### src/rtl/xor_fold_compactor.sv
// Streaming XOR-fold compactor: folds each channel's DW-bit word down to DW/FOLD bits and
// optionally XOR-accumulates folded words over a latched frame length into one signature.
module xor_fold_compactor #(
    parameter int DW   = 16,
    parameter int FOLD = 2,
    parameter int NCH  = 2,
    parameter int CW   = 8,
    localparam int OW  = DW / FOLD
) (
    input  logic                clk,
    input  logic                rst_n,
    input  logic                mode,
    input  logic [CW-1:0]       acc_len,
    input  logic                flush,
    input  logic                in_valid,
    output logic                in_ready,
    input  logic [NCH*DW-1:0]   in_data,
    output logic                out_valid,
    input  logic                out_ready,
    output logic [NCH*OW-1:0]   out_data
);

    logic [CW-1:0]     cnt_q, cnt_d;
    logic [CW-1:0]     len_q, len_d;
    logic              mode_q, mode_d;
    logic [NCH*OW-1:0] acc_q, acc_d;
    logic              out_valid_q, out_valid_d;
    logic [NCH*OW-1:0] out_data_q, out_data_d;

    logic [NCH*OW-1:0] fold;
    logic [NCH*OW-1:0] combined;
    logic              accept;
    logic              first_beat;
    logic              last_beat;
    logic              eff_mode;
    logic [CW-1:0]     eff_len;
    logic [CW:0]       beat_num;

    always_comb begin
        fold = '0;
        for (int c = 0; c < NCH; c++) begin
            for (int k = 0; k < FOLD; k++) begin
                fold[c*OW +: OW] = fold[c*OW +: OW] ^ in_data[c*DW + k*OW +: OW];
            end
        end
    end

    // Single output register with no skid buffer: a stalled result blocks all input.
    assign in_ready   = !flush && (!out_valid_q || out_ready);
    assign accept     = in_valid && in_ready;
    assign first_beat = (cnt_q == '0);

    // At a frame start the live mode/length apply; afterwards only the latched copies do.
    assign eff_mode = first_beat ? mode : mode_q;
    assign eff_len  = first_beat ? ((acc_len == '0) ? CW'(1) : acc_len) : len_q;
    assign beat_num = {1'b0, cnt_q} + 1'b1;
    assign last_beat = !eff_mode || (beat_num == {1'b0, eff_len});
    assign combined  = first_beat ? fold : (acc_q ^ fold);

    always_comb begin
        // NOTE: every signal gets a default before any branch so no latch is inferred.
        cnt_d       = cnt_q;
        len_d       = len_q;
        mode_d      = mode_q;
        acc_d       = acc_q;
        out_valid_d = out_valid_q;
        out_data_d  = out_data_q;

        if (out_valid_q && out_ready) begin
            out_valid_d = 1'b0;
        end

        if (flush) begin
            cnt_d = '0;
            acc_d = '0;
        end else if (accept) begin
            if (first_beat) begin
                mode_d = mode;
                len_d  = eff_len;
            end
            if (last_beat) begin
                cnt_d       = '0;
                out_data_d  = combined;
                out_valid_d = 1'b1;
            end else begin
                cnt_d = cnt_q + 1'b1;
                acc_d = combined;
            end
        end
    end

    // NOTE: non-blocking assignments so every register samples pre-edge values together.
    always_ff @(posedge clk or negedge rst_n) begin
        if (!rst_n) begin
            cnt_q       <= '0;
            len_q       <= '0;
            mode_q      <= 1'b0;
            acc_q       <= '0;
            out_valid_q <= 1'b0;
            out_data_q  <= '0;
        end else begin
            cnt_q       <= cnt_d;
            len_q       <= len_d;
            mode_q      <= mode_d;
            acc_q       <= acc_d;
            out_valid_q <= out_valid_d;
            out_data_q  <= out_data_d;
        end
    end

    assign out_valid = out_valid_q;
    assign out_data  = out_data_q;

endmodule

### config.mk
export PLATFORM = asap7
export DESIGN_NAME = xor_fold_compactor
export DESIGN_NICKNAME = d
export VERILOG_FILES = /design/src/rtl/xor_fold_compactor.sv
export SDC_FILE = /design/constraint.sdc
export NUM_CORES = 1
export LEC_CHECK = 0
export BUFFER_PORTS_ARGS = -buffer_cell BUFx3_ASAP7_75t_R
export CAP_MARGIN = 20
export CELL_PAD_IN_SITES_DETAIL_PLACEMENT = 2
export CELL_PAD_IN_SITES_GLOBAL_PLACEMENT = 2
export CORE_AREA = 1 1 12.3 12.5
export CORNER = TC
export DETAILED_ROUTE_END_ITERATION = 8
export DIE_AREA = 0 0 13.3 13.5
export GPL_TIMING_DRIVEN = 0
export PLACE_DENSITY_LB_ADDON = 0.1
export SETUP_SLACK_MARGIN = 15.0
export SLEW_MARGIN = 10
export SYNTH_ARGS = -nofsm -noshare
export SYNTH_HDL_FRONTEND = slang
export SYNTH_SLANG_ARGS = --single-unit
### constraint.sdc
# times in ps, capacitances in fF
create_clock -name clk -period 590 [get_ports clk]
set_clock_uncertainty 20 [all_clocks]
set_input_delay 59 -clock clk [delete_from_list [all_inputs] [get_ports clk]]
set_output_delay 59 -clock clk [all_outputs]
set_load 5 [all_outputs]
==> results.tsv, run 1 <==
metric	value	unit
cts_made_buffers	5	
hold_viol	0	
cts-root-buf	BUFx4	
cp_num_buf_inv	3	
syn_area	47.5	sq um
syn_to_final_growth	25.0	%
clockPowerShare	0.225	
power_density	4760	nW/um^2
period_share	0.886	
slew_headroom	0.455	
setup_viol	0	
clk_latency	60	ps
synth.distinct_cells	31	
drive_above_1_share	0.325	
criticalPathCategory	flop to flop	
wl	1190	um
grtUsagem4	0.0174	
portBuffers	63	
cts_setup_buffers	0	
core	127	sq um
ant_nets	0	
die_area	180	sq um
top_usage_layer	M3	
vias	3709	
ys_seq_elements	50	
die_w	13.3	um
power.net_switching	109	uW
path_delay_family	simple AND/OR/NAND/NOR gates	
r2r_cells	11	
dpl.hpwl	872	um
grt_max_degree	51	
crit_required	613	ps
p_leak	41.4	nW
start_util	0.373	
drv_cap	0	
vdd_drop_max	2450	uV
layout_min_cycle_time	523	ps
grt_util_m3	0.195	
final_nets	512	
crit_cells	11	
via_per_inst	6.73	
multiInputGateArea	24.7	sq um
tritoncts	built	
utilization	0.466	
m2_usage	0.160	
pwr-share-comb	0.408	
power_switching_share	0.385	
drc	0	
cpPeakStageDelay	83	ps
grt_remaining_overflow	0	
drt_iter0_drc	90	
htree_levels	2	
fin_setup_tns	0	ps
wl_per_cell	2.16	um
cp-start-kind	flop	
hold_depth	3	
cp_slowest_cell	DFFASRHQNx1	
critPathMaxFanout	10	
synth_area_per_cell	0.141	sq um
arrival	546	ps
clk_path_buf_depth	2	
clkTransAtPathRegs	31	ps
rows	42	
cts_hold_buf	11	
n_fill_cell	844	
grt_pass1_wl	1880	um
dr.pass1.iters	4	
power	283	uW
rsz0062_at_grt	false	
p_int	174	uW
path_cells	AND4x1, BUFx2, AND2x4, BUFx2, AO21x1, XNOR2x2, OR5x1, OAI21x1, BUFx3, AND4x1, AO21x2	
cts_sinks	50	
pwr-share-seq	0.368	
num_io_pins	64	
yosysWarnings	1	
final_max_slew_viol_count	0	
fmax	1910	MHz
grt_pass1_vias	3801	
gp_congestion	0.525	
die_h	13.5	um
synthCells	336	
grt_usage	0.0826	
synth-seq-area-share	0.399	
diodes	0	
hold_class	input pin to flop	
regArea	19.0	sq um
endpoint_kind	flop	
cts.repair.resized	0	
tightest_slew	174	ps
status	complete, no violations	
[power by group through the flow]
stage / registers [mW] / clock network, mW / logic, mW
finish: 0.104 / 0.0635 / 0.115
global route: 0.105 / 0.0668 / 0.121
CTS: 0.104 / 0.0643 / 0.116
detailed placement: 0.106 / 0 / 0.115
global placement: 0.106 / 0 / 0.113
floorplan: 0.105 / 0 / 0.0811
[cells in the mapped netlist]
cell / n / share of area
OR3x2: 1 / 0.0021
XNOR2x1: 1 / 0.0037
TIEHIx1: 1 / 0.00092
AO32x1: 3 / 0.0074
AO221x1: 16 / 0.049
OR3x1: 18 / 0.033
AND3x1: 4 / 0.0074
AND2x4: 1 / 0.0031
OAI21x1: 19 / 0.047
NAND2x2: 1 / 0.0031
AO21x2: 9 / 0.019
BUFx2: 13 / 0.020
XNOR2x2: 24 / 0.081
XOR2x2: 2 / 0.0068
AOI21x1: 24 / 0.059
AND2x2: 2 / 0.0037
OR2x2: 3 / 0.0055
OA21x2: 3 / 0.0064
NAND2x1: 5 / 0.0092
BUFx3: 5 / 0.0092
OAI22x1: 3 / 0.0092
NOR2x1: 11 / 0.020
AND4x1: 34 / 0.073
NOR2x2: 1 / 0.0031
OA211x2: 1 / 0.0025
AO21x1: 30 / 0.055
INVx1: 43 / 0.040
BUFx6f: 4 / 0.012
DFFASRHQNx1: 50 / 0.40
OR4x1: 1 / 0.0021
OR5x1: 3 / 0.0074
[final timing paths]
check | from | to | slack [ps]
min in group asynchronous | rst_n | len_q[5] | 8
min | out_ready | out_valid | 3
max in group asynchronous | rst_n | acc_q[4] | 495
max reg2reg | cnt_q[1] | out_data[11] | 67
max | cnt_q[1] | out_data[11] | 67
min reg2reg | out_valid | out_valid | 40
[cell type report]
type,instances,share of cell area
plain buffers,22,0.0331
clock buffers,7,0.0150
clock inverters,1,0.00147
inverters,43,0.0317
multi-input cells,220,0.415
flip-flops and latches,50,0.319
well taps,84,0.0412
tie cells,50,0.0368
repair buffers,74,0.106
[logic make-up after synthesis]
family | synth area share
AOI/OAI and AO/OA | 0.255
and+or+nand+nor | 0.173
buffers and inverters | 0.0810
DFF | 0.399
xor gates and xnor gates | 0.0914
other | 0.000921
[registers in the layout, indices dropped and copies added (netlist names)]
name,flops
len_q,8
acc_q,16
cnt_q,8
mode_q,1
out_data,16
out_valid,1
[cells in the final DEF (no fill, tap or decap), types with 3 or more instances in the layout]
cell / netlist / routed
OR2x2: 3 / 3
AO21x1: 30 / 30
OA21x2: 3 / 3
INVx1: 43 / 43
OAI21x1: 19 / 19
NAND2x1: 5 / 5
OAI22x1: 3 / 3
AOI21x1: 24 / 24
AO221x1: 16 / 16
AND4x1: 34 / 34
OR3x1: 18 / 18
AND3x1: 4 / 4
DFFASRHQNx1: 50 / 50
AO32x1: 3 / 3
XNOR2x2: 24 / 24
BUFx2: 13 / 24
OR5x1: 3 / 3
NOR2x1: 11 / 11
AO21x2: 9 / 9
BUFx6f: 4 / 4
TIEHIx1: 1 / 50
BUFx3: 5 / 68
BUFx4: 0 / 5
[metrics by stage]
| stage | std cells | worst slack [ps] | hold slack, ps | instance area (sq um) |
|---|---|---|---|---|
| detailed placement | 532 | 74.9 | 42.1 | 57.6 |
| CTS | 551 | 65.5 | 0.0296 | 59.4 |
| global placement | 532 | 77.7 | 41.0 | 57.6 |
| global route | 551 | 52.1 | 1.12 | 59.4 |
| finish | 551 | 67.2 | 3.20 | 59.4 |
| floorplan | 385 | 134 | 17.8 | 49.7 |
[worst reg2reg max path, stage delays in order (launching register included)]
cell	delay [ps]
DFFASRHQNx1	83
AND4x1	40
BUFx2	36
AND2x4	31
BUFx2	36
AO21x1	30
XNOR2x2	37
OR5x1	44
OAI21x1	49
BUFx3	46
AND4x1	35
AO21x2	18
[metal layers]
| metal | vias to the layer above | routed length (um) | share of wire |
|---|---|---|---|
| M1 | 1401 | - | - |
| M2 | 2090 | 432 | 0.36 |
| M3 | 168 | 648 | 0.54 |
| M4 | 50 | 60 | 0.050 |
| M5 | 0 | 50 | 0.042 |
| M6 | 0 | 0 | 0 |
| M7 | - | 0 | 0 |
Note: power is estimated with default switching activity, not from simulation.
==> run 2, diff against run 1 <==
CORE_AREA = 1 1 12.8 13   (was 1 1 12.3 12.5)
DIE_AREA = 0 0 13.8 14   (was 0 0 13.3 13.5)
==> run 2 against run 1 <==
Net effect:
- core utilization decreased by 4.0 points
- cell count increased by 0.91%
- critical path depth stayed put
- combinational power is essentially flat
- die area grew 7.6%
- worst setup slack improved by 7.9 ps
- total power down 0.23%
- fmax increased by 1.5%
- critical path type unchanged
- critical endpoint unchanged
==> results.tsv, run 2 (synthesized netlist as in run 1, its figures left out) <==
metric	value	unit	change
status	complete, no violations		
grt_max_degree	51		unchanged
cp_slowest_cell	DFFASRHQNx1		
gp_congestion	0.504		-4.0%
cts_setup_buffers	0		unchanged
pwr-share-seq	0.369		about the same
rows	44		+4.8%
tightest_slew	162	ps	-12.9 ps
arrival	539	ps	-7 ps
wl_per_cell	2.15	um	-0.65%
p_int	175	uW	+0.54%
layout_min_cycle_time	515	ps	-7.85 ps
core	140	sq um	+9.8%
setup_viol	0		unchanged
drv_cap	0		unchanged
setup_slack	75.1	ps	+7.85 ps
dpl.hpwl	870	um	-0.24%
grt_pass1_wl	1910	um	+1.9%
power_density	4730	nW/um^2	-0.52%
cts.repair.resized	0		unchanged
die_area	193	sq um	+7.6%
power_switching_share	0.380		-0.00475
p_leak	41.5	nW	about the same
ant_nets	0		unchanged
drt_iter0_drc	106		+18%
crit_cells	11		unchanged
clkTransAtPathRegs	28	ps	-4 ps
start_util	0.340		-0.0333
criticalPathCategory	flop to flop		
path_delay_family	simple AND/OR/NAND/NOR gates		
utilization	0.426		-0.0404
dr.pass1.iters	4		unchanged
fin_setup_tns	0	ps	unchanged
cts-root-buf	BUFx4		
rsz0062_at_grt	false		
pwr-share-comb	0.409		about the same
power.net_switching	107	uW	-1.5%
num_io_pins	64		unchanged
drc	0		unchanged
drive_above_1_share	0.327		+0.00144
final_common_cell	BUFx3		
crit_required	614	ps	about the same
period_share	0.873		-0.0133
final_cell_mix	BUFx3, DFFASRHQNx1, TIEHIx1		
htree_levels	2		unchanged
die_w	13.8	um	+3.8%
dp_slack	78.2	ps	+3.28 ps
grt_usage	0.0784		-0.00412
tritoncts	built		
diodes	0		unchanged
path_cells	AND4x1, BUFx2, AND2x4, BUFx2, AO21x1, XNOR2x2, OR5x1, OAI21x1, BUFx3, AND4x1, AO21x2		
n_fill_cell	900		+6.6%
cts_sinks	50		unchanged
cp-start-kind	flop		
startpoint	cnt_q[1]		
fmax	1940	MHz	+1.5%
final_area	59.6	sq um	+0.29%
syn_to_final_growth	25.4	%	
place_area	57.7	sq um	+0.20%
wl	1200	um	+0.25%
final_nets	513		+0.20%
cp_num_buf_inv	3		unchanged
hold_viol	0		unchanged
critPathMaxFanout	10		unchanged
clk_latency	60	ps	about the same
cts_made_buffers	5		unchanged
reg2reg_from	cnt_q[1]		
portBuffers	63		unchanged
critPathCapture	out_data[11]		
r2r_cells	11		unchanged
clk_path_buf_depth	2		unchanged
vias	3743		+0.92%
slew_headroom	0.495		+0.0402
via_per_inst	6.73		about the same
endpoint_kind	flop		
final_max_slew_viol_count	0		unchanged
clockPowerShare	0.223		-0.002
vdd_drop_max	1260	uV	-49%
cts_hold_buf	12		+1
regArea	19.0	sq um	unchanged
die_h	14	um	+3.7%
multiInputGateArea	24.7	sq um	unchanged
hold_class	input pin to flop		
reg2reg_to	out_data[11]		
reg2reg_setup_slack	75	ps	+8 ps
grt_remaining_overflow	0		unchanged
cpPeakStageDelay	82	ps	-2 ps
grt_pass1_vias	3849		+1.3%
[run 2: how the worst min path moves through the flow]
stage                         start  slack (ps)  cells past startpoint         to
after global placement    out_valid          41                      1  out_valid
after global routing       in_valid           2                      3   cnt_q[0]
after floorplan               rst_n          18                      0   acc_q[0]
after CTS                  in_valid           4                      3   cnt_q[0]
final                      in_valid           6                      3   cnt_q[0]
after detailed placement  out_valid          43                      1  out_valid
[run 2: final cells by class]
class / instances / area share
tap: 88 / 0.0431
inverter: 43 / 0.0316
timing repair buffer: 75 / 0.107
sequential: 50 / 0.318
multi-input combinational: 220 / 0.414
clock buffer: 8 / 0.0162
buffer: 22 / 0.0330
tie: 50 / 0.0367
[run 2: per-layer routing]
metal | global-route usage | wire length, um | vias up
M7 | 0 | 0 | -
M6 | 0 | 0 | 0
M5 | 0.0271 | 46 | 0
M4 | 0.0146 | 58 | 49
M3 | 0.177 | 646 | 171
M2 | 0.160 | 443 | 2119
M1 | - | - | 1404
[run 2: tightest hold or removal path, delay by kind of cell]
kind | cells | cell delay, ps
buf+inv | 1 | 15
compound gates | 2 | 28
[run 2: power by group through the flow]
stage / logic [mW] / clock network, mW / registers [mW]
floorplan: 0.0811 / 0 / 0.105
global placement: 0.113 / 0 / 0.106
detailed placement: 0.115 / 0 / 0.107
CTS: 0.116 / 0.0642 / 0.104
global route: 0.121 / 0.0676 / 0.105
finish: 0.115 / 0.0628 / 0.104
[run 2: metrics by stage]
| step | power (mW) | hold WS, ps | cells |
|---|---|---|---|
| detailed placement | 0.221 | 42.6 | 536 |
| finish | 0.282 | 5.57 | 556 |
| global placement | 0.219 | 40.8 | 536 |
| CTS | 0.285 | 3.66 | 556 |
| floorplan | 0.186 | 17.8 | 385 |
| global route | 0.293 | 2.12 | 556 |
==> run 3, diff against run 2 <==
==> constraint.sdc (replaced) <==
# times in ps, capacitances in fF
create_clock -name clk -period 590 [get_ports clk]
set_clock_uncertainty 20 [all_clocks]
set_input_delay 88.5 -clock clk [delete_from_list [all_inputs] [get_ports clk]]
set_output_delay 88.5 -clock clk [all_outputs]
set_load 5 [all_outputs]
==> run 3 against run 2 <==
Net effect:
- non-clock buffer count is 12 lower
- fmax hardly changed
- core utilization is 0.63 points lower
- clock-buffer cell count stayed put
- final area is 1.5% lower
- critical path depth stayed put
- routed wire length is 1.9% lower
- total power is 0.65% lower
- cell count is 2.2% lower
- via count is 1.5% lower
- hold slack better by 9.3 ps
- critical path type unchanged
==> results.tsv, run 3 (synthesized netlist as in run 1, its figures left out) <==
metric	value	unit	change
hold_class	input pin to flop		
htree_levels	2		unchanged
arrival	539	ps	about the same
diodes	0		unchanged
vdd_drop_max	1260	uV	-0.34%
dr_wl_m3	626	um	-3.1%
ant_nets	0		unchanged
status	complete, no violations		
dpl.hpwl	870	um	unchanged
reg2reg_from	cnt_q[1]		
dp_slack	78.2	ps	unchanged
portBuffers	63		unchanged
syn_to_final_growth	23.5	%	
die_w	13.8	um	unchanged
p_leak	40.7	nW	-2.0%
cp_slowest_cell	DFFASRHQNx1		
holdPathEnd	out_valid		
cts_hold_buf	0		-12
drc	0		unchanged
regArea	19.0	sq um	unchanged
min-delay-start	out_ready		
grt_remaining_overflow	0		unchanged
drt_iter0_drc	104		-1.9%
clkTransAtPathRegs	28	ps	about the same
setup_viol	0		unchanged
layout_min_cycle_time	515	ps	+0.398 ps
dr.pass1.iters	4		unchanged
clk_path_buf_depth	2		unchanged
endpoint_kind	flop		
tightest_slew	163	ps	+1.45 ps
fin_setup_tns	0	ps	unchanged
grt_pass1_vias	3776		-1.9%
wl_per_cell	2.15	um	+0.24%
cts-root-buf	BUFx4		
r2r_cells	11		unchanged
grt_pass1_wl	1870	um	-2.0%
final_max_slew_viol_count	0		unchanged
hold_depth	2		-1
drv_cap	0		unchanged
multiInputGateArea	24.7	sq um	unchanged
clk_latency	60	ps	about the same
cts.repair.resized	0		unchanged
cpPeakStageDelay	82	ps	about the same
final_cell_mix	BUFx3, DFFASRHQNx1, TIEHIx1		
hold_viol	0		unchanged
utilization	0.420		-0.00626
wirelength_m2	433	um	-2.3%
wl_m4	61	um	+5.2%
wl	1170	um	-1.9%
n_fill_cell	882		-2.0%
via_per_inst	6.78		+0.68%
final_nets	501		-2.3%
cts_setup_buffers	0		unchanged
gp_congestion	0.504		unchanged
reg2reg_to	out_data[11]		
crit_required	614	ps	about the same
core	140	sq um	unchanged
period_share	0.873		about the same
fmax	1940	MHz	about the same
vias	3687		-1.5%
path_cells	AND4x1, BUFx2, AND2x4, BUFx2, AO21x1, XNOR2x2, OR5x1, OAI21x1, BUFx3, AND4x1, AO21x2		
power_density	4770	nW/um^2	+0.83%
reg2reg_setup_slack	75	ps	about the same
setup_slack	74.7	ps	-0.398 ps
rsz0062_at_grt	false		
tritoncts	built		
slew_headroom	0.491		-0.00454
criticalPathCategory	flop to flop		
grt_usage	0.0770		-0.00145
start_util	0.340		unchanged
final_common_cell	BUFx3		
die_h	14	um	unchanged
power	280	uW	-0.65%
die_area	193	sq um	unchanged
cp-start-kind	flop		
cts_made_buffers	5		unchanged
num_io_pins	64		unchanged
critPathMaxFanout	10		unchanged
drive_above_1_share	0.309		-0.0177
cts_sinks	50		unchanged
rows	44		unchanged
grt_max_degree	51		unchanged
-- run 3: cell count changes in the layout (fill, tap and decap cells not counted), sizes merged --
| cell | before | now |
|---|---|---|
| BUF | 105 | 93 |
-- run 3: cell type report --
class / count / share of cell area
repair buffers: 63 / 0.0939
clock buffers: 8 / 0.0164
plain buffers: 22 / 0.0335
well taps: 88 / 0.0437
inverters: 43 / 0.0320
tie cells: 50 / 0.0373
multi-input cells: 220 / 0.420
flip-flops and latches: 50 / 0.323
-- run 3: power breakdown --
| part | internal [mW] | switching, mW |
|---|---|---|
| clock | 0.0298 | 0.0327 |
| combinational | 0.0494 | 0.0643 |
| sequential | 0.0947 | 0.00933 |
| total | 0.174 | 0.106 |
-- run 3: how the worst max path moves through the flow --
stage             start            to  slack [ps]  cells past startpoint
2_1_floorplan  cnt_q[1]  out_data[10]         134                     11
3_3_place_gp   cnt_q[1]  out_data[11]          78                     11
3_5_place_dp   cnt_q[1]  out_data[11]          78                     11
4_1_cts        cnt_q[1]  out_data[11]          71                     11
5_1_grt        cnt_q[1]  out_data[11]          58                     11
6_report       cnt_q[1]  out_data[11]          75                     11
-- run 3: routing by layer --
| metal | global-route usage | up-vias | share of wire |
|---|---|---|---|
| M1 | - | 1380 | - |
| M2 | 0.159 | 2079 | 0.37 |
| M3 | 0.171 | 175 | 0.53 |
| M4 | 0.0157 | 53 | 0.052 |
| M5 | 0.0278 | 0 | 0.043 |
| M6 | 0 | 0 | 0 |
| M7 | 0 | - | 0 |
-- run 3: metrics by stage --
stage,instance area (sq um),cells,hold WS [ps]
floorplan,49.7,385,38.0
global placement,57.7,536,40.8
detailed placement,57.7,536,42.6
CTS,58.7,544,13.1
global route,58.7,544,10.5
finish,58.7,544,14.9
-- run 3: critical path, delay by kind of cell, from the launching register on --
kind                   cells  cell delay, ps
AND/OR/NAND/NOR            4             150
XOR/XNOR                   1              35
buffers and inverters      3             114
flip-flops                 1              82
AO/OA/AOI/OAI              3              93
